`src/rtl/instruction_sequencer_pkg.sv`:
```
// Shared ISA types and widths for the mini serial processor sequencer.
//   instruction_t     : {op_code[1:0], rs_1[9:0], rs_2[9:0], rd[9:0]}, MSB first
//   alu_packet_t      : {op_2, op_1, op_code}, shifted to the ALU from bit 0 up
//   sequencer_state_t : FSM states of instruction_sequencer
package instruction_sequencer_pkg;

    localparam int REGISTER_SIZE      = 32;
    localparam int REGISTER_BANK_SIZE = 1024;
    localparam int AW                 = $clog2(REGISTER_BANK_SIZE);

    typedef enum logic [1:0] {OP_ADD, OP_SUB, OP_AND, OP_OR} op_code_t;

    typedef struct packed {
        op_code_t          op_code;
        logic [AW-1:0]     rs_1;
        logic [AW-1:0]     rs_2;
        logic [AW-1:0]     rd;
    } instruction_t;

    typedef struct packed {
        logic [REGISTER_SIZE-1:0] op_2;
        logic [REGISTER_SIZE-1:0] op_1;
        op_code_t                 op_code;
    } alu_packet_t;

    localparam int ALU_PACKET_WIDTH = $bits(alu_packet_t);
    localparam int RESULT_WIDTH     = REGISTER_SIZE;

    // bit_cnt only ever counts to 65 (SEND) or 31 (RECV)
    localparam int                CNT_W   = 7;
    localparam logic [CNT_W-1:0]  TX_LAST = CNT_W'(ALU_PACKET_WIDTH - 1);
    localparam logic [CNT_W-1:0]  RX_LAST = CNT_W'(RESULT_WIDTH - 1);

    typedef enum logic [2:0] {IDLE, RD_A, RD_B, LATCH, SEND, RECV, WRITE} sequencer_state_t;

endpackage

```
`src/rtl/instruction_sequencer_if.sv`:
```
// Bus bundle around the sequencer: instruction handshake, register bank
// read/write port, serial ALU link and status.
//   master : sequencer side (drives instr_ready, rf_*, alu_tx_*, busy, done)
//   slave  : environment side (instruction source, register bank, ALU)
interface instruction_sequencer_if;
    import instruction_sequencer_pkg::*;

    logic                     instr_valid;
    logic                     instr_ready;
    logic [REGISTER_SIZE-1:0] instr;
    logic [AW-1:0]            rf_raddr;
    logic [REGISTER_SIZE-1:0] rf_rdata;
    logic                     rf_we;
    logic [AW-1:0]            rf_waddr;
    logic [REGISTER_SIZE-1:0] rf_wdata;
    logic                     alu_tx_start;
    logic                     alu_tx_bit;
    logic                     alu_rx_valid;
    logic                     alu_rx_bit;
    logic                     busy;
    logic                     done;

    modport master (
        input  instr_valid, instr, rf_rdata, alu_rx_valid, alu_rx_bit,
        output instr_ready, rf_raddr, rf_we, rf_waddr, rf_wdata,
               alu_tx_start, alu_tx_bit, busy, done
    );

    modport slave (
        output instr_valid, instr, rf_rdata, alu_rx_valid, alu_rx_bit,
        input  instr_ready, rf_raddr, rf_we, rf_waddr, rf_wdata,
               alu_tx_start, alu_tx_bit, busy, done
    );

endinterface

```
`src/rtl/instruction_sequencer_serial_shifter.sv`:
```
// serial_shifter: WIDTH-bit right shifter with parallel load.
//   clock, reset : rising edge, asynchronous active-high reset
//   load         : data <= load_data (wins over shift)
//   shift        : data <= {serial_in, data[WIDTH-1:1]}
//   data         : parallel contents; data[0] is the serial output bit
module serial_shifter #(
    parameter int WIDTH = 8
) (
    input  logic             clock,
    input  logic             reset,
    input  logic             load,
    input  logic [WIDTH-1:0] load_data,
    input  logic             shift,
    input  logic             serial_in,
    output logic [WIDTH-1:0] data
);

    always_ff @(posedge clock or posedge reset) begin
        if (reset)      data <= '0;
        else if (load)  data <= load_data;
        else if (shift) data <= {serial_in, data[WIDTH-1:1]};
    end

endmodule

```
`src/rtl/instruction_sequencer.sv`:
```
// instruction_sequencer: runs one instruction at a time. Reads rs_1/rs_2,
// ships {op_2, op_1, op_code} LSB first to the serial ALU, collects the
// 32-bit result LSB first and writes it to rd.
//   clock, reset : rising edge, asynchronous active-high reset
//   bus (master) : instruction handshake, register bank ports, ALU serial
//                  link, busy and done
// Build option SEQ_ZERO_REG_EN: register 0 reads as zero and writes to it
// are suppressed (done still pulses).
module instruction_sequencer
    import instruction_sequencer_pkg::*;
(
    input  logic                     clock,
    input  logic                     reset,
    instruction_sequencer_if.master  bus
);

    sequencer_state_t         state, state_nx;
    instruction_t             ir;
    logic [REGISTER_SIZE-1:0] op_1;
    logic [CNT_W-1:0]         bit_cnt;
    logic [REGISTER_SIZE-1:0] rdata_a, rdata_b;
    logic                     wb_en;
    logic                     tx_load, tx_shift, rx_shift;
    alu_packet_t              tx_pkt;
    logic [ALU_PACKET_WIDTH-1:0] tx_data;
    logic [RESULT_WIDTH-1:0]  result;
    logic                     tx_unused;

`ifdef SEQ_ZERO_REG_EN
    // Mask against the latched address, not rf_raddr, which has already moved on
    assign rdata_a = (ir.rs_1 == '0) ? '0 : bus.rf_rdata;
    assign rdata_b = (ir.rs_2 == '0) ? '0 : bus.rf_rdata;
    assign wb_en   = (ir.rd != '0);
`else
    assign rdata_a = bus.rf_rdata;
    assign rdata_b = bus.rf_rdata;
    assign wb_en   = 1'b1;
`endif

    assign tx_pkt = '{op_2: rdata_b, op_1: op_1, op_code: ir.op_code};

    serial_shifter #(.WIDTH(ALU_PACKET_WIDTH)) u_tx (
        .clock(clock), .reset(reset),
        .load(tx_load), .load_data(tx_pkt),
        .shift(tx_shift), .serial_in(1'b0),
        .data(tx_data)
    );

    serial_shifter #(.WIDTH(RESULT_WIDTH)) u_rx (
        .clock(clock), .reset(reset),
        .load(tx_load), .load_data('0),
        .shift(rx_shift), .serial_in(bus.alu_rx_bit),
        .data(result)
    );

    // Upper tx bits are only ever observed once they reach bit 0
    assign tx_unused = ^tx_data[ALU_PACKET_WIDTH-1:1];

    always_ff @(posedge clock or posedge reset) begin
        if (reset) begin
            state   <= IDLE;
            ir      <= '0;
            op_1    <= '0;
            bit_cnt <= '0;
        end else begin
            state <= state_nx;
            case (state)
                IDLE:    if (bus.instr_valid) ir <= bus.instr;
                RD_B:    op_1 <= rdata_a;
                LATCH:   bit_cnt <= '0;
                SEND:    bit_cnt <= (bit_cnt == TX_LAST) ? '0 : bit_cnt + 1'b1;
                RECV:    if (bus.alu_rx_valid)
                             bit_cnt <= (bit_cnt == RX_LAST) ? '0 : bit_cnt + 1'b1;
                default: bit_cnt <= '0;
            endcase
        end
    end

    always_comb begin
        state_nx         = state;
        bus.instr_ready  = 1'b0;
        bus.rf_raddr     = '0;
        bus.rf_we        = 1'b0;
        bus.rf_waddr     = '0;
        bus.rf_wdata     = '0;
        bus.alu_tx_start = 1'b0;
        bus.alu_tx_bit   = 1'b0;
        bus.done         = 1'b0;
        tx_load          = 1'b0;
        tx_shift         = 1'b0;
        rx_shift         = 1'b0;
        case (state)
            IDLE: begin
                bus.instr_ready = 1'b1;
                if (bus.instr_valid) state_nx = RD_A;
            end
            RD_A: begin
                bus.rf_raddr = ir.rs_1;
                state_nx     = RD_B;
            end
            RD_B: begin
                bus.rf_raddr = ir.rs_2;
                state_nx     = LATCH;
            end
            LATCH: begin
                tx_load  = 1'b1;
                state_nx = SEND;
            end
            SEND: begin
                bus.alu_tx_bit   = tx_data[0];
                bus.alu_tx_start = (bit_cnt == '0);
                tx_shift         = 1'b1;
                if (bit_cnt == TX_LAST) state_nx = RECV;
            end
            RECV: begin
                rx_shift = bus.alu_rx_valid;
                if (bus.alu_rx_valid && bit_cnt == RX_LAST) state_nx = WRITE;
            end
            WRITE: begin
                bus.rf_we    = wb_en;
                bus.rf_waddr = ir.rd;
                bus.rf_wdata = result;
                bus.done     = 1'b1;
                state_nx     = IDLE;
            end
            default: state_nx = IDLE;
        endcase
    end

    assign bus.busy = (state != IDLE);

endmodule

```
`src/flat_wrapper.sv`:
```
// flat-port wrapper written by rule: the top's interface ports become plain ports
module instruction_sequencer_flat import instruction_sequencer_pkg::*;
  (clock, reset, bus_instr_valid, bus_instr, bus_rf_rdata, bus_alu_rx_valid, bus_alu_rx_bit, bus_instr_ready, bus_rf_raddr, bus_rf_we, bus_rf_waddr, bus_rf_wdata, bus_alu_tx_start, bus_alu_tx_bit, bus_busy, bus_done);
  instruction_sequencer_if bus_i ();
  input  logic clock;
  input  logic reset;
  input wire logic [$bits(bus_i.instr_valid)-1:0] bus_instr_valid;
  input wire logic [$bits(bus_i.instr)-1:0] bus_instr;
  input wire logic [$bits(bus_i.rf_rdata)-1:0] bus_rf_rdata;
  input wire logic [$bits(bus_i.alu_rx_valid)-1:0] bus_alu_rx_valid;
  input wire logic [$bits(bus_i.alu_rx_bit)-1:0] bus_alu_rx_bit;
  output wire logic [$bits(bus_i.instr_ready)-1:0] bus_instr_ready;
  output wire logic [$bits(bus_i.rf_raddr)-1:0] bus_rf_raddr;
  output wire logic [$bits(bus_i.rf_we)-1:0] bus_rf_we;
  output wire logic [$bits(bus_i.rf_waddr)-1:0] bus_rf_waddr;
  output wire logic [$bits(bus_i.rf_wdata)-1:0] bus_rf_wdata;
  output wire logic [$bits(bus_i.alu_tx_start)-1:0] bus_alu_tx_start;
  output wire logic [$bits(bus_i.alu_tx_bit)-1:0] bus_alu_tx_bit;
  output wire logic [$bits(bus_i.busy)-1:0] bus_busy;
  output wire logic [$bits(bus_i.done)-1:0] bus_done;
  assign bus_i.instr_valid = bus_instr_valid;
  assign bus_i.instr = bus_instr;
  assign bus_i.rf_rdata = bus_rf_rdata;
  assign bus_i.alu_rx_valid = bus_alu_rx_valid;
  assign bus_i.alu_rx_bit = bus_alu_rx_bit;
  assign bus_instr_ready = bus_i.instr_ready;
  assign bus_rf_raddr = bus_i.rf_raddr;
  assign bus_rf_we = bus_i.rf_we;
  assign bus_rf_waddr = bus_i.rf_waddr;
  assign bus_rf_wdata = bus_i.rf_wdata;
  assign bus_alu_tx_start = bus_i.alu_tx_start;
  assign bus_alu_tx_bit = bus_i.alu_tx_bit;
  assign bus_busy = bus_i.busy;
  assign bus_done = bus_i.done;
  instruction_sequencer u_core (.clock(clock), .reset(reset), .bus(bus_i));
endmodule
```
`config.mk`:
```
export PLATFORM = ihp-sg13g2
export DESIGN_NAME = instruction_sequencer_flat
export DESIGN_NICKNAME = d
export VERILOG_FILES = /design/src/rtl/instruction_sequencer_pkg.sv /design/src/rtl/instruction_sequencer_if.sv /design/src/rtl/instruction_sequencer_serial_shifter.sv /design/src/rtl/instruction_sequencer.sv /design/src/flat_wrapper.sv
export SDC_FILE = /design/constraint.sdc
export NUM_CORES = 1
export LEC_CHECK = 0
export BUFFER_PORTS_ARGS = -buffer_cell sg13g2_buf_2
export CORE_ASPECT_RATIO = 1.4
export CORE_MARGIN = 30
export CORE_UTILIZATION = 43
export CTS_BUF_LIST = sg13g2_buf_8
export DETAILED_ROUTE_END_ITERATION = 6
export GPL_ROUTABILITY_DRIVEN = 1
export PLACE_DENSITY = 0.67
export REMOVE_ABC_BUFFERS = 1
export SKIP_CTS_REPAIR_TIMING = 1
export SYNTH_ARGS = -nofsm -noshare
export SYNTH_HDL_FRONTEND = slang
export SYNTH_SLANG_ARGS = --single-unit
export TNS_END_PERCENT = 100
```
`constraint.sdc`:
```
create_clock -name clock -period 3.75 [get_ports clock]
set_clock_uncertainty 0.15 [all_clocks]
set_input_delay 0.375 -clock clock [delete_from_list [all_inputs] [get_ports clock]]
set_output_delay 0.375 -clock clock [all_outputs]
set_load 0.02 [all_outputs]
```
`ihp-sg13g2_excerpts/config.mk`:
```
# Excerpt of ihp-sg13g2/config.mk
# A value set with ?= is a default, which the design's own settings replace.
export DONT_USE_CELLS += \
sg13g2_lgcp_1 \
sg13g2_sighold \
sg13g2_slgcp_1 \
sg13g2_dfrbp_2
export IO_PLACER_V ?= Metal2
export IO_PLACER_H ?= Metal3
export MIN_ROUTING_LAYER    ?= Metal2
export MAX_ROUTING_LAYER    ?= Metal5
```
`ihp-sg13g2_excerpts/tech.lef`:
```
# Excerpt of ihp-sg13g2/lef/sg13g2_tech.lef
LAYER Metal1
  TYPE ROUTING ;
  DIRECTION HORIZONTAL ;
  PITCH 0.42 ;
  WIDTH 0.16 ;
END Metal1
LAYER Metal2
  TYPE ROUTING ;
  DIRECTION VERTICAL ;
  PITCH 0.48 ;
  WIDTH 0.20 ;
END Metal2
LAYER Metal3
  TYPE ROUTING ;
  DIRECTION HORIZONTAL ;
  PITCH 0.42 ;
  WIDTH 0.20 ;
END Metal3
LAYER Metal4
  TYPE ROUTING ;
  DIRECTION VERTICAL ;
  PITCH 0.48 ;
  WIDTH 0.20 ;
END Metal4
LAYER Metal5
  TYPE ROUTING ;
  DIRECTION HORIZONTAL ;
  PITCH 0.42 ;
  WIDTH 0.20 ;
END Metal5
# Excerpt of ihp-sg13g2/lef/sg13g2_stdcell.lef
SITE CoreSite
  CLASS CORE ;
  SIZE 0.48 BY 3.78 ;
END CoreSite
```
`ihp-sg13g2_excerpts/setRC.tcl`:
```
# Excerpt of ihp-sg13g2/setRC.tcl
# Resistance in kohm and capacitance in pF, per um of wire. Final timing uses extracted values instead.
set_layer_rc -layer Metal2 -resistance 2.53519E-03 -capacitance 1.69121E-04
set_layer_rc -layer Metal3 -resistance 1.54329E-03 -capacitance 1.82832E-04
set_layer_rc -layer Metal4 -resistance 6.31424E-04 -capacitance 1.66454E-04
set_layer_rc -layer Metal5 -resistance 6.84051E-04 -capacitance 8.57431E-05
set_wire_rc -signal -resistance 2.07259E-03 -capacitance 1.73072E-04
set_wire_rc -clock -resistance 2.48603E-03 -capacitance 1.44812E-04
```
`ihp-sg13g2_excerpts/cells.lib`:
```
/* Excerpt of the cell library that the flow read, with its values unchanged. It holds, for a
   selection of cell families, the type with the most total area after synthesis of the first run.
   Some cells of the worst setup path after synthesis of the first run are included. Delay tables
   are given for some arcs of that path, cut to the rows and columns near its slews and loads.
   Further tables are examples, with their first few index points only. Other cells, attributes and
   tables are omitted. */
/* ihp-sg13g2/lib/sg13g2_stdcell_typ_1p20V_25C.lib */
library (sg13g2_stdcell_typ_1p20V_25C) {
  delay_model : table_lookup;
  capacitive_load_unit (1,pf);
  leakage_power_unit : "1pW";
  time_unit : "1ns";
  voltage_unit : "1V";
  nom_temperature : 25;
  nom_voltage : 1.2;
  operating_conditions (sg13g2_stdcell_typ_1p20V_25C) {
    process : 1;
    temperature : 25;
    voltage : 1.2;
  }
  power_lut_template (POWER_7x7ds1) {
    variable_1 : input_transition_time;
    variable_2 : total_output_net_capacitance;
  }
  lu_table_template (TIMING_DELAY_7x7ds1) {
    variable_1 : input_net_transition;
    variable_2 : total_output_net_capacitance;
  }
  power_lut_template (passive_POWER_7x1ds1) {
    variable_1 : input_transition_time;
  }
  cell (sg13g2_and2_1) {
    area : 9.072;
    cell_leakage_power : 137.61;
    pin (X) {
      direction : "output";
      function : "(A*B)";
      max_capacitance : 0.3;
    }
    pin (A) {
      direction : "input";
      capacitance : 0.00254256;
    }
    pin (B) {
      direction : "input";
      capacitance : 0.00253612;
    }
  }
  cell (sg13g2_and4_1) {
    area : 14.5152;
    pin (X) {
      direction : "output";
      function : "(A*B*C*D)";
      max_capacitance : 0.3;
      timing () {
        related_pin : "D";
        timing_sense : positive_unate;
        timing_type : combinational;
        cell_rise (TIMING_DELAY_7x7ds1) {
          index_1 ("0.0186, 0.0966, 0.174");
          index_2 ("0.001, 0.0234");
          values ( \
            "0.139669, 0.222515", \
            "0.167619, 0.250848", \
            "0.188147, 0.272422" \
          );
        }
      }
    }
    pin (A) {
      direction : "input";
      capacitance : 0.00236977;
    }
    pin (B) {
      direction : "input";
      capacitance : 0.00249579;
    }
    pin (C) {
      direction : "input";
      capacitance : 0.00249119;
    }
    pin (D) {
      direction : "input";
      capacitance : 0.00249915;
    }
  }
  cell (sg13g2_buf_16) {
    area : 45.36;
    pin (X) {
      direction : "output";
      function : "A";
      max_capacitance : 4.8;
      timing () {
        related_pin : "A";
        timing_sense : positive_unate;
        timing_type : combinational;
        cell_rise (TIMING_DELAY_7x7ds1) {
          index_1 ("0.0186, 0.0966, 0.174");
          index_2 ("0.001, 0.3744");
          values ( \
            "0.0559696, 0.129942", \
            "0.09361, 0.168776", \
            "0.118026, 0.195208" \
          );
        }
      }
    }
    pin (A) {
      direction : "input";
      capacitance : 0.0170499;
    }
  }
  cell (sg13g2_buf_8) {
    area : 23.5872;
    pin (X) {
      direction : "output";
      function : "A";
      max_capacitance : 2.4;
      timing () {
        related_pin : "A";
        timing_sense : positive_unate;
        timing_type : combinational;
        cell_rise (TIMING_DELAY_7x7ds1) {
          index_1 ("0.0186, 0.0966");
          index_2 ("0.001, 0.1872");
          values ( \
            "0.0558704, 0.128711", \
            "0.0936785, 0.167695" \
          );
        }
      }
    }
    pin (A) {
      direction : "input";
      capacitance : 0.00856578;
    }
  }
  cell (sg13g2_dfrbpq_1) {
    area : 48.9888;
    cell_leakage_power : 510.516;
    pin (Q) {
      direction : "output";
      function : "IQ";
      max_capacitance : 0.3;
      timing () {
        related_pin : "CLK";
        timing_sense : non_unate;
        timing_type : rising_edge;
        cell_fall (TIMING_DELAY_7x7ds1) {
          index_1 ("0.0186, 0.0966, 0.174");
          index_2 ("0.001, 0.0234");
          values ( \
            "0.154285, 0.209118", \
            "0.191894, 0.246853", \
            "0.217177, 0.272107" \
          );
        }
      }
    }
    pin (CLK) {
      direction : "input";
      capacitance : 0.00276968;
      internal_power () {
        rise_power (passive_POWER_7x1ds1) {
          index_1 ("0.0186, 0.0966, 0.174");
          values ( \
            "0.0110468, 0.0106605, 0.0106869" \
          );
        }
      }
    }
    pin (D) {
      direction : "input";
      capacitance : 0.00141962;
    }
    pin (RESET_B) {
      direction : "input";
      capacitance : 0.00508666;
    }
    ff (IQ,IQN) {
      clear : "RESET_B'";
      clocked_on : "CLK";
      next_state : "D";
    }
  }
  cell (sg13g2_mux2_1) {
    area : 18.144;
    cell_leakage_power : 246.339;
    pin (X) {
      direction : "output";
      function : "(!S*A0)+(S*A1)";
      max_capacitance : 0.3;
      internal_power () {
        related_pin : "S";
        rise_power (POWER_7x7ds1) {
          index_1 ("0.0186, 0.0966");
          index_2 ("0.001, 0.0234, 0.039");
          values ( \
            "0.00907677, 0.00945737, 0.00948487", \
            "0.00898543, 0.00934673, 0.00940513" \
          );
        }
      }
    }
    pin (A0) {
      direction : "input";
      capacitance : 0.00278055;
    }
    pin (A1) {
      direction : "input";
      capacitance : 0.00288461;
    }
    pin (S) {
      direction : "input";
      capacitance : 0.00505031;
    }
  }
  cell (sg13g2_nand2b_2) {
    area : 14.5152;
    pin (Y) {
      direction : "output";
      function : "!(!A_N*B)";
      max_capacitance : 0.6;
      timing () {
        related_pin : "A_N";
        timing_sense : positive_unate;
        timing_type : combinational;
        cell_fall (TIMING_DELAY_7x7ds1) {
          index_1 ("0.0186, 0.0966");
          index_2 ("0.001, 0.0468");
          values ( \
            "0.0842136, 0.188233", \
            "0.122387, 0.226631" \
          );
        }
      }
    }
    pin (A_N) {
      direction : "input";
      capacitance : 0.00219968;
    }
    pin (B) {
      direction : "input";
      capacitance : 0.00561566;
    }
  }
  cell (sg13g2_nor2_2) {
    area : 10.8864;
    pin (Y) {
      direction : "output";
      function : "!(A+B)";
      max_capacitance : 0.3;
      timing () {
        related_pin : "B";
        timing_sense : negative_unate;
        timing_type : combinational;
        cell_rise (TIMING_DELAY_7x7ds1) {
          index_1 ("0.0186, 0.0966, 0.174");
          index_2 ("0.001, 0.0234, 0.039");
          values ( \
            "0.0310609, 0.0993172, 0.144975", \
            "0.0515849, 0.133242, 0.179925", \
            "0.062146, 0.161613, 0.212425" \
          );
        }
      }
    }
    pin (A) {
      direction : "input";
      capacitance : 0.00580332;
    }
    pin (B) {
      direction : "input";
      capacitance : 0.00560432;
    }
  }
}
```
# Word level (Yosys, flattened, before mapping)
# Index checks and enable logic that the tools add are counted.
[op_classes]
n_addsub = 1
mul = 0
div = 0
magnitude_cmp = 0
n_eq_ne = 12
shifts = 0
muxes = 22
n_bitwise = 1
reduce_logical = 10
[op_table]
columns = ["cell", "count"]
rows = [
  ["$mux W66", 2],
  ["$mux W32", 3],
  ["$mux W7", 3],
  ["$pmux W7 S3", 1],
  ["$pmux W10 S2", 1],
  ["$pmux W3 S6", 1],
  ["$mux W10", 1],
  ["$eq A3 B3 Y1 const B", 3],
  ["$mux W3", 3],
  ["$add A7 B1 Y7 const B", 1],
  ["$eq A7 B5 Y1 const B", 1],
  ["$eq A7 B7 Y1 const B", 1],
  ["$logic_not A7 Y1", 1],
  ["$mux W1", 7],
  ["$eq A3 B2 Y1 const B", 2],
  ["$ne A2 B1 Y1 const B", 2],
  ["$ne A2 B2 Y1 const B", 2],
  ["$reduce_and A2 Y1", 2],
  ["$reduce_bool A2 Y1", 2],
  ["$eq A3 B1 Y1 const B", 1],
  ["$logic_not A3 Y1", 1],
  ["$reduce_and A3 Y1", 1],
  ["$reduce_bool A3 Y1", 1],
  ["$reduce_or A2 Y1", 1],
  ["2 further kinds", 2],
]
[word_totals]
ff_bits = 172
latchBits = 0
mem_bits_rw = 0
rom_bits = 0
in_bits = 69
out_inout_bits = 58
word_cells = 55
mem_count = 0

# Logic depth before layout (Yosys ltp)
# Gate-level depths: netlist of the first run.
[logic_depth]
depth_word = 4
ltp_mapped = 8
ltp_nobuf = 4

# Cells and area by module
# From an unflattened synthesis of the first run, not the netlist that was laid out.
[unflattened]
hier_cells = 614
area_unflattened_um2 = 15342.2
[by_module_without_submodules]
columns = ["mod", "instances", "cells_per_inst", "area_per_inst_um2", "seq_area_each_um2"]
rows = [
  ["instruction_sequencer", 1, 296, 6357.2, 3625.2],
  ["serial_shifter (u_core.u_tx)", 1, 213, 6012.9, 3233.3],
  ["serial_shifter (u_core.u_rx)", 1, 105, 2972.0, 1567.6],
]

# Worst setup path after synthesis of the first run
# No wires, ideal clock.
[synth_path]
path_type = "reg2out"
startpoint = "reg u_core.state[0]"
endpoint = "out bus_alu_tx_start"
arrival_ns = 0.887
t_required_ns = 3.225
setup_slack_ns = 2.338
stages_incl_launch_ff = 8
path_buffers = 4
cell_sequence = "dfrbpq_1 buf_8 nand2b_2 nor2_2 buf_8 buf_16 buf_16 and4_1"
[synth_between]
elab_chain_len = 2
[synth_rtl]
columns = ["element", "line", "rtl"]
rows = [
  ["from (decl)", "instruction_sequencer.sv:17", "sequencer_state_t state, state_nx;"],
  ["from (signal assigned)", "instruction_sequencer.sv:66", "state <= state_nx;"],
  ["$eq A3 B3 Y1", "instruction_sequencer.sv:92", "case (state)"],
  ["$mux W1", "instruction_sequencer.sv:92", ""],
  ["to (decl)", "flat_wrapper.sv:17", "output wire logic [$bits(bus_i.alu_tx_start)-1:0] bus_alu_tx_start;"],
]
# No other way between the ends.

# Final worst setup path of the first run
[layout_path]
startpoint = "reg u_core.state[1]"
endpoint = "out bus_rf_wdata[10]"
[layout_between]
elab_chain_len = 2
[layout_rtl]
columns = ["element", "line", "rtl"]
rows = [
  ["$eq A3 B3 Y1", "instruction_sequencer.sv:92", ""],
  ["$mux W32", "instruction_sequencer.sv:92", ""],
  ["to (decl)", "flat_wrapper.sv:16", "output wire logic [$bits(bus_i.rf_wdata)-1:0] bus_rf_wdata;"],
]
# No other way between the ends.

# Cells and area after synthesis of the first run, for the excerpt's cell types
[synth_cell_usage]
columns = ["lib_cell", "count", "total_area_um2"]
rows = [
  ["dfrbpq_1", 172, 8426.1],
  ["mux2_1", 194, 3519.9],
  ["and2_1", 77, 698.5],
  ["buf_8", 14, 330.2],
  ["buf_16", 3, 136.1],
  ["and4_1", 3, 43.5],
  ["nor2_2", 3, 32.7],
  ["nand2b_2", 2, 29.0],
  ["types not in the excerpt (22)", 142, 1438.4],
  ["all cells", 610, 14654.5],
]

# Slew, load and delay along the worst setup path after synthesis of the first run
# No wires, ideal clock.
[synth_path_start]
path_type = "reg2out"
launch_clk_at_ns = 0.0000
[synth_arcs]
columns = ["lib_cell", "pins", "edges", "input_transition_ns", "fanout", "load_cap_pF", "cell_delay_ns"]
rows = [
  ["dfrbpq_1", "CLK->Q", "rise->fall", 0.0000, 1, 0.0084, 0.1635],
  ["buf_8", "A->X", "fall->fall", 0.0358, 8, 0.0241, 0.0794],
  ["nand2b_2", "A_N->Y", "fall->fall", 0.0252, 4, 0.0138, 0.1165],
  ["nor2_2", "B->Y", "fall->rise", 0.0560, 1, 0.0087, 0.0666],
  ["buf_8", "A->X", "rise->rise", 0.0598, 5, 0.0522, 0.0960],
  ["buf_16", "A->X", "rise->rise", 0.0407, 10, 0.0754, 0.0814],
  ["buf_16", "A->X", "rise->rise", 0.0334, 10, 0.0438, 0.0716],
  ["and4_1", "D->X", "rise->rise", 0.0255, 1, 0.0200, 0.2124],
]
[synth_capture]
arrival_ns = 0.8875
t_required_ns = 3.2250
setup_slack_ns = 2.3375

==> results of run 1 <==
## sequential cells by signal, indices dropped and copies added, names as in the netlist
name,cells
u_core.u_tx.data,66
u_core.ir,32
u_core.op_1,32
u_core.u_rx.data,32
u_core.bit_cnt,7
u_core.state,3
## metrics by stage
step                util [%]  power, W
finish                 50.18  0.004081
global route           50.18  0.004191
CTS                    50.18  0.004102
detailed placement     46.53  0.002591
global placement       46.53  0.002589
floorplan                  -  0.002564
## routing by layer
layer	global-route usage, %	vias to the layer above	share of wire, %
Metal1	-	2693	-
Metal3	9.282	55	44
Metal4	0.1092	0	1.4
Metal2	14.61	2401	54
Metal5	0	-	0
## worst paths after layout
check / from / end / slack, ns
max in group asynchronous: reset / u_core.u_rx.data[11]$_DFFE_PP0P_ / 2.16
min in group asynchronous: reset / u_core.ir[28]$_DFFE_PP0P_ / 0.32
setup reg to reg: u_core.state[0]$_DFFE_PP0P_ / u_core.u_tx.data[18]$_DFFE_PP0P_ / 1.83
setup / recovery: u_core.state[1]$_DFFE_PP0P_ / bus_rf_wdata[10] / 1.62
hold reg to reg: u_core.u_tx.data[65]$_DFFE_PP0P_ / u_core.u_tx.data[65]$_DFFE_PP0P_ / 0.15
hold / removal: bus_rf_rdata[31] / u_core.u_tx.data[65]$_DFFE_PP0P_ / 0.11
## worst max-delay path, cell delays in order (launching register included)
cell      delay (ns)
dfrbpq_1        0.24
buf_1           0.16
inv_1           0.06
nor2_1          0.09
buf_1           0.18
buf_1           0.17
buf_1           0.17
and2_1          0.12
buf_2           0.10
## where the power goes
group	switching [W]	total, W	internal [W]
Combinational	0.0000398	0.0000781	0.0000382
Clock	0.000545	0.00151	0.000966
Sequential	0.00000886	0.00249	0.00248
## cell usage in the layout, fill, tap and decap left out
cell and count:
mux2_1 194, dfrbpq_1 172, buf_2 127, and2_1 77
buf_1 74, buf_8 49, a21o_1 33, inv_1 31
nand2_1 11, a21oi_1 10, a22oi_1 10, nor2_1 7
o21ai_1 7, nor2_2 3, xnor2_1 3, nand4_1 3
nand3_1 3, and4_1 3, nand2b_2 2, nor2b_1 2
a221oi_1 2, nor3_2 1, nand2_2 1, nor2b_2 1
nor4_1 1, or4_1 1, nand2b_1 1, or3_1 1
## logic make-up (layout without fill, tap and decap cells)
group | after synthesis | after routing | share of synthesized area, %
AO/OA/AOI/OAI | 62 | 62 | 4.851
XOR/XNOR | 3 | 3 | 0.2971
buffers and inverters | 61 | 281 | 5.832
flip-flops | 172 | 172 | 57.50
multiplexers | 194 | 194 | 24.02
AND/OR/NAND/NOR | 118 | 118 | 7.503
## area by class of cell
class,instances,area share [%]
Clock buffer,49,6.874
Inverter,19,0.6151
Clock inverter,12,0.3885
Sequential cell,172,50.11
Timing Repair Buffer,201,10.05
Multi-Input combinational cell,377,31.96
==> results.py, run 1 <==
metrics = {
    "sta": {
        "drv_fanout": 1,
        "max_freq_mhz": 470.5,
        "min_period_ns": 2.125,
        "slew_headroom_pct": 86.60,
        "final.setup.tns_ns": 0,
        "timing.hold.ws_ns": 0.1079,
        "finalHoldViolCount": 0,
        "setup_violations": 0,
        "slew_viol_final": 0,
        "rsz0062_at_grt": "false",
        "worst_slack_ns": 1.625,
        "worst_pin_slew_ns": 0.3360,
        "finalCritPeriodShare_pct": 56.67,
    },
    "yosys": {
        "avgSynthCellArea_um2": 24.02,
        "netlist_instances": 610,
        "synth_largest_area_cell": "dfrbpq_1",
        "synth_top_cell_area_share_pct": 57.50,
        "synth_area_um2": 14650,
        "ys_ff_latch": 172,
        "synth_ff_type": "dfrbpq_1",
        "yosys_warnings": 1,
        "yosys-top-cells-area": "dfrbpq_1 (57%), mux2_1 (24%), and2_1 (4.8%)",
        "yosysSeqAreaShare_pct": 57.50,
        "yosys.cell_types.count": 30,
        "synth_common_cells": "mux2_1 (194), dfrbpq_1 (172), and2_1 (77)",
        "yosysMostFrequentCell": "mux2_1",
    },
    "outcome": {
        "violations": "fanout limit",
        "status": "finished with violations",
    },
    "clock_tree": {
        "cts.clk_slew.worst_paths_ns": 0.03,
        "cts_buffer_depth": 3,
        "cts_root_buf": "buf_8",
        "numCtsBuffers": 49,
        "insertion_delay_ns": 0.30,
        "cts_tree": "built",
        "htreeDepth": 5,
        "cts_sinks": 172,
    },
    "worst_setup_path": {
        "required_ns": 3.22,
        "reg2reg_depth": 7,
        "timing_worst_setup_path_type": "flop to output port",
        "cp-end-kind": "output port",
        "crit_arrival_ns": 1.60,
        "crit_fanout": 8,
        "worstSetupStartpointType": "flop",
    },
    "placement": {
        "place_congestion": 0.5591,
        "placed_cells": 769,
        "post-place-ws_ns": 1.833,
        "hpwl_mm": 20.26,
        "numPortBuffers": 126,
        "dpl_cell_area_um2": 15590,
    },
    "grt": {
        "gr-total-overflow": 0,
        "antenna_found_initial": 0,
        "grt_usage_pct": 5.845,
        "grt_first_pass_wirelength_mm": 40.81,
        "grt_max_degree": 17,
        "grt_pass1_vias": 5773,
    },
    "run": {
        "max-cap-violations": 0,
    },
    "cells_and_area": {
        "antenna_cells": 0,
        "drive_gt1_share_pct": 22.17,
        "fin_cells": 830,
        "synthToLayoutAreaGrowth_pct": 14.73,
        "final_nets": 889,
        "seqCellArea_um2": 8426,
        "fillers": 1838,
        "fin_area_um2": 16810,
        "multi_input_comb_area_um2": 5374,
    },
    "drt": {
        "wl_mm": 26.30,
        "drtIter0Drc": 203,
        "metal4_wirelength_um": 377,
        "antenna_left": 0,
        "drt_drc_violations_left": 0,
        "vias": 5149,
        "firstDrtPassIters": 4,
        "vias_per_cell": 6.204,
        "wl_metal3_mm": 11.62,
        "routedWlPerCell_um": 31.69,
        "wl_metal2_mm": 14.30,
    },
    "power": {
        "power.density_nw_per_um2": 242.7,
        "ir_worst_vdd_uv": 10710,
        "leakage_nw": 1162,
    },
    "floorplan": {
        "fp-row-count": 57,
        "tapCellCount": 0,
        "dieHeight_um": 278.4,
        "floorplan.initialDensity_pct": 43.74,
        "die_x_um": 216.0,
        "fp.coreArea_um2": 33510,
        "dieArea_um2": 60150,
        "ios": 127,
    },
    "worst_hold_path": {
        "hold_depth": 3,
        "worstHoldPathType": "input port to flop",
    },
}
(Power assumes the default switching activity.)
==> run 2: changes to the inputs <==
- clock period: 3.75 -> 1.8 ns (I/O delays scaled with it)
==> run 2 against run 1 <==
Against the previous run:
- combinational power rose to 3.3 times the previous value
- the run still ends with fanout limit unresolved
- sequential power rose by 110%
- hold slack got worse by 0.042 ns
- final area rose by 8.0%
- largest cell class unchanged
- sequential share of layout area fell by 3.7 points
- power rose by 110%
==> results.py, run 2 (synthesis gave the netlist of run 1 again) <==
metrics = {
    "outcome": {
        "status": "finished with violations",
        "violations": "fanout limit",
    },
    "worst_setup_path": {
        "path_buf_inv": 3,
        "worstSetupStartpointType": "flop",
        "crit_top_cell": "buf_2",
        "critPathTopFamily": "simple AND/OR/NAND/NOR gates",
        "cp-end-kind": "output port",
        "cp_slowest_cell": "dfrbpq_1",
        "crit_chain": "nor2_1 > and2_2 > buf_2 > a22oi_1 > inv_1 > buf_2",
        "timing_worst_setup_path_type": "flop to output port",
        "crit_arrival_ns": 1.34,
        "r2r_slack_ns": 0.29,
        "crit_fanout": 8,
        "required_ns": 1.47,
        "max_stage_delay_ns": 0.24,
    },
    "power": {
        "power_w": 0.008590,
        "power.density_nw_per_um2": 473.0,
        "leakage_nw": 1109,
        "ir_worst_vdd_uv": 6513,
    },
    "clock_tree": {
        "cts_tree": "built",
        "cts_buffer_depth": 3,
        "insertion_delay_ns": 0.31,
        "cts_sinks": 172,
        "cts_root_buf": "buf_8",
        "numCtsBuffers": 49,
        "htreeDepth": 5,
        "cts.clk_slew.worst_paths_ns": 0.03,
    },
    "drt": {
        "firstDrtPassIters": 4,
        "vias_per_cell": 6.067,
        "antenna_left": 0,
        "vias": 5497,
        "routedWlPerCell_um": 30.95,
        "drtIter0Drc": 215,
        "wl_mm": 28.04,
        "drt_drc_violations_left": 0,
    },
    "sta": {
        "final.setup.tns_ns": 0,
        "min_period_ns": 1.673,
        "finalCritPeriodShare_pct": 92.97,
        "drv_fanout": 1,
        "setup_violations": 0,
        "slew_viol_final": 0,
        "worst_pin_slew_ns": 0.3787,
        "max_freq_mhz": 597.6,
        "slew_headroom_pct": 84.90,
        "timing.hold.ws_ns": 0.06629,
        "finalHoldViolCount": 0,
    },
    "grt": {
        "grt_pass1_vias": 5854,
        "antenna_found_initial": 0,
        "gr-total-overflow": 0,
        "grt_usage_pct": 6.053,
        "grt_max_degree": 17,
        "grt_first_pass_wirelength_mm": 42.01,
    },
    "floorplan": {
        "ios": 127,
        "tapCellCount": 0,
        "fp.coreArea_um2": 33510,
        "dieHeight_um": 278.4,
        "floorplan.initialDensity_pct": 43.74,
        "die_x_um": 216.0,
        "dieArea_um2": 60150,
        "fp-row-count": 57,
    },
    "placement": {
        "place_congestion": 0.5582,
        "dpl_cell_area_um2": 15850,
        "numPortBuffers": 126,
        "hpwl_mm": 20.86,
    },
    "worst_hold_path": {
        "worstHoldPathType": "input port to flop",
    },
    "cells_and_area": {
        "fin_area_um2": 18160,
        "synthToLayoutAreaGrowth_pct": 23.92,
        "antenna_cells": 0,
        "seqCellArea_um2": 8426,
        "fin_util_pct": 54.20,
        "drive_gt1_share_pct": 24.28,
        "layout_commonest_cell": "mux2_1",
        "fillers": 1730,
        "top_register": "u_core.u_tx.data",
        "largest_register_ffs": 66,
        "final_cell_mix": "mux2_1 (194), dfrbpq_1 (172), buf_2 (148), and2_1 (76), dlygate4sd3_1 (65)",
        "multi_input_comb_area_um2": 5376,
        "final_nets": 965,
    },
    "run": {
        "max-cap-violations": 0,
    },
}
-- run 2: cell type report --
cell class / count / share of cell area, %
multi-input combinational: 377 / 29.60
sequential: 172 / 46.40
clock buffer: 49 / 6.364
inverter: 19 / 0.5695
timing repair buffer: 277 / 16.71
clock inverter: 12 / 0.3597
-- run 2: power by group --
part / internal [W] / total, W / switching (W)
registers: 0.00517 / 0.00519 / 0.0000188
clock network: 0.00201 / 0.00314 / 0.00112
logic: 0.000161 / 0.000260 / 0.0000995
total: 0.00735 / 0.00859 / 0.00124
-- run 2: worst register-to-register path: stages (launching register included) --
cell and delay (ns):
dfrbpq_1 0.24, nand2b_2 0.17, nor2_2 0.23, buf_1 0.26, mux2_1 0.21, mux2_1 0.12
-- run 2: stage by stage --
step | instances | setup slack [ns]
after detailed placement | 778 | 0.2771
after CTS | 839 | 0.004274
after global placement | 778 | 0.3387
after floorplan | 568 | -1.661
final | 906 | 0.1266
after global routing | 906 | -0.003068
-- run 2: worst paths after layout --
| path | start | endpoint | cells after the start |
|---|---|---|---|
| max | u_core.state[0]$_DFFE_PP0P_ | bus_rf_raddr[5] | 6 |
| min | bus_instr_valid | u_core.state[0]$_DFFE_PP0P_ | 3 |
| max reg2reg | u_core.state[0]$_DFFE_PP0P_ | u_core.u_tx.data[29]$_DFFE_PP0P_ | 5 |
| min reg2reg | u_core.u_tx.data[65]$_DFFE_PP0P_ | u_core.u_tx.data[65]$_DFFE_PP0P_ | 2 |
| max in group asynchronous | reset | u_core.ir[1]$_DFFE_PP0P_ | 5 |
| min in group asynchronous | reset | u_core.bit_cnt[4]$_DFFE_PP0P_ | 3 |
-- run 2: layer usage --
layer   global-route usage (%)  wire length [µm]  up-vias
Metal4                  0.3713               821        0
Metal3                   9.411             12010      111
Metal1                       -                 -     2848
Metal2                   15.13             15220     2538
Metal5                       0                 0        -
==> run 3: changes to the inputs <==
- CORE_UTILIZATION: 43 -> 40
- PLACE_DENSITY: 0.67 -> default
==> run 3 against run 2 <==
Against the previous run:
- combinational power is essentially flat
- via count is 0.24% lower
- clock power is essentially flat
- final area about the same
- the flow still finishes with violations (fanout limit)
- core utilization down 3.7 points
- routed wire length increased by 2.4%
- clock-buffer cell count is the same
- cell count up 1.1%
==> results.py, run 3 (synthesis gave the netlist of run 1 again) <==
metrics = {
    "outcome": {
        "status": "finished with violations",
        "violations": "fanout limit",
    },
    "cells_and_area": {
        "synthToLayoutAreaGrowth_pct": 24.01,
        "layout_commonest_cell": "mux2_1",
        "top_register": "u_core.u_tx.data",
        "fin_util_pct": 50.52,
        "fin_cells": 916,
        "largest_register_ffs": 66,
        "final_nets": 975,
        "drive_gt1_share_pct": 22.82,
        "antenna_cells": 0,
        "final_cell_mix": "mux2_1 (194), dfrbpq_1 (172), buf_2 (141), and2_1 (76), buf_1 (71)",
        "fillers": 1954,
    },
    "drt": {
        "vias_per_cell": 5.987,
        "routedWlPerCell_um": 31.36,
        "antenna_left": 0,
        "dr.max_layer_used": "Metal4",
        "metal4_wirelength_um": 372,
        "firstDrtPassIters": 4,
        "wl_metal3_mm": 12.17,
        "drt_drc_violations_left": 0,
        "wl_metal2_mm": 16.19,
        "drtIter0Drc": 215,
        "wl_mm": 28.73,
        "vias": 5484,
    },
    "grt": {
        "grt_first_pass_wirelength_mm": 43.00,
        "grt_usage_pct": 5.992,
        "gr-total-overflow": 0,
        "antenna_found_initial": 0,
        "grt_pass1_vias": 5887,
        "grt_max_degree": 17,
    },
    "floorplan": {
        "ios": 127,
        "dieArea_um2": 63530,
        "floorplan.initialDensity_pct": 40.74,
        "dieHeight_um": 286.5,
        "die_x_um": 221.8,
        "fp-row-count": 59,
        "tapCellCount": 0,
        "fp.coreArea_um2": 35970,
    },
    "power": {
        "power.density_nw_per_um2": 473.3,
        "leakage_nw": 1258,
        "ir_worst_vdd_uv": 11700,
    },
    "worst_setup_path": {
        "timing_worst_setup_path_type": "flop to output port",
        "path_buf_inv": 4,
        "critPathTopFamily": "buffers and inverters",
        "cp-end-kind": "output port",
        "crit_chain": "buf_1 > nor2b_2 > and2_2 > buf_2 > a22oi_1 > inv_1 > buf_2",
        "crit_fanout": 6,
        "crit_arrival_ns": 1.33,
        "max_stage_delay_ns": 0.23,
        "worstSetupStartpointType": "flop",
        "crit_top_cell": "buf_2",
        "required_ns": 1.47,
        "cp_slowest_cell": "dfrbpq_1",
    },
    "sta": {
        "finalCritPeriodShare_pct": 92.29,
        "finalHoldViolCount": 0,
        "slew_viol_final": 0,
        "max_freq_mhz": 601.9,
        "setup_violations": 0,
        "drv_fanout": 1,
        "min_period_ns": 1.661,
        "rsz0062_at_grt": "true",
        "slew_headroom_pct": 85.25,
        "worst_pin_slew_ns": 0.3697,
    },
    "clock_tree": {
        "cts.clk_slew.worst_paths_ns": 0.03,
        "cts_tree": "built",
        "cts_buffer_depth": 3,
        "numCtsBuffers": 49,
        "htreeDepth": 5,
        "insertion_delay_ns": 0.31,
        "cts_root_buf": "buf_8",
        "cts_sinks": 172,
    },
    "placement": {
        "place_congestion": 0.5343,
        "numPortBuffers": 126,
        "hpwl_mm": 22.01,
        "placed_cells": 785,
    },
    "run": {
        "max-cap-violations": 0,
    },
    "worst_hold_path": {
        "worstHoldPathType": "input port to flop",
    },
}
run 3: cell count changes in the layout (fill, tap and decap cells not counted):
cell   change
buf_4      -2
buf_8      -2
buf_2      -7
buf_1     +21
run 3: area by class of cell:
type | instances | area, µm² | share of cell area [%]
Clock buffer | 49 | 1156 | 6.360
Clock inverter | 12 | 65.32 | 0.3594
Inverter | 19 | 103.4 | 0.5691
Multi-Input combinational cell | 377 | 5376 | 29.58
Sequential cell | 172 | 8426 | 46.37
Timing Repair Buffer | 287 | 3046 | 16.76
run 3: layer usage:
| layer | vias up | global-route usage (%) |
|---|---|---|
| Metal1 | 2864 | - |
| Metal2 | 2561 | 15.31 |
| Metal3 | 59 | 9.185 |
| Metal4 | 0 | 0.09609 |
| Metal5 | - | 0 |
run 3: final timing paths:
check,end,startpoint,slack [ns],cells past startpoint
setup / recovery,bus_rf_raddr[0],u_core.state[2]$_DFFE_PP0P_,0.14,7
min in group asynchronous,u_core.ir[18]$_DFFE_PP0P_,reset,0.09,2
max in group asynchronous,u_core.u_tx.data[13]$_DFFE_PP0P_,reset,0.87,5
hold / removal,u_core.state[0]$_DFFE_PP0P_,bus_instr_valid,0.06,3
hold reg to reg,u_core.u_rx.data[28]$_DFFE_PP0P_,u_core.u_rx.data[29]$_DFFE_PP0P_,0.15,2
setup reg to reg,u_core.u_tx.data[40]$_DFFE_PP0P_,u_core.state[0]$_DFFE_PP0P_,0.21,7
run 3: through the flow:
stage	worst slack, ns	TNS, ns	instance area [µm²]	power [W]	hold slack [ns]
4_1_cts	-0.03933	-0.03933	17060	0.008556	-0.1076
5_1_grt	-0.01009	-0.01042	18170	0.008845	0.04716
6_report	0.1387	0	18170	0.008602	0.05751
3_3_place_gp	0.3179	0	15840	0.005402	0.1379
2_1_floorplan	-1.661	-332.85	13900	0.005341	0.1277
3_5_place_dp	0.2661	0	15840	0.005408	0.1532
run 3: power by group:
part / total [W] / internal, W / switching, W
clock network: 0.00315 / 0.00201 / 0.00114
logic: 0.000260 / 0.000161 / 0.0000997
registers: 0.00519 / 0.00517 / 0.0000196
total: 0.00860 / 0.00735 / 0.00126
run 3: worst register-to-register path, delay by kind of cell (launching register included):
family                 cells  stage delay (ns)
multiplexers               2             0.32
buffers and inverters      3             0.47
AND/OR/NAND/NOR            2             0.29
flip-flops                 1             0.24
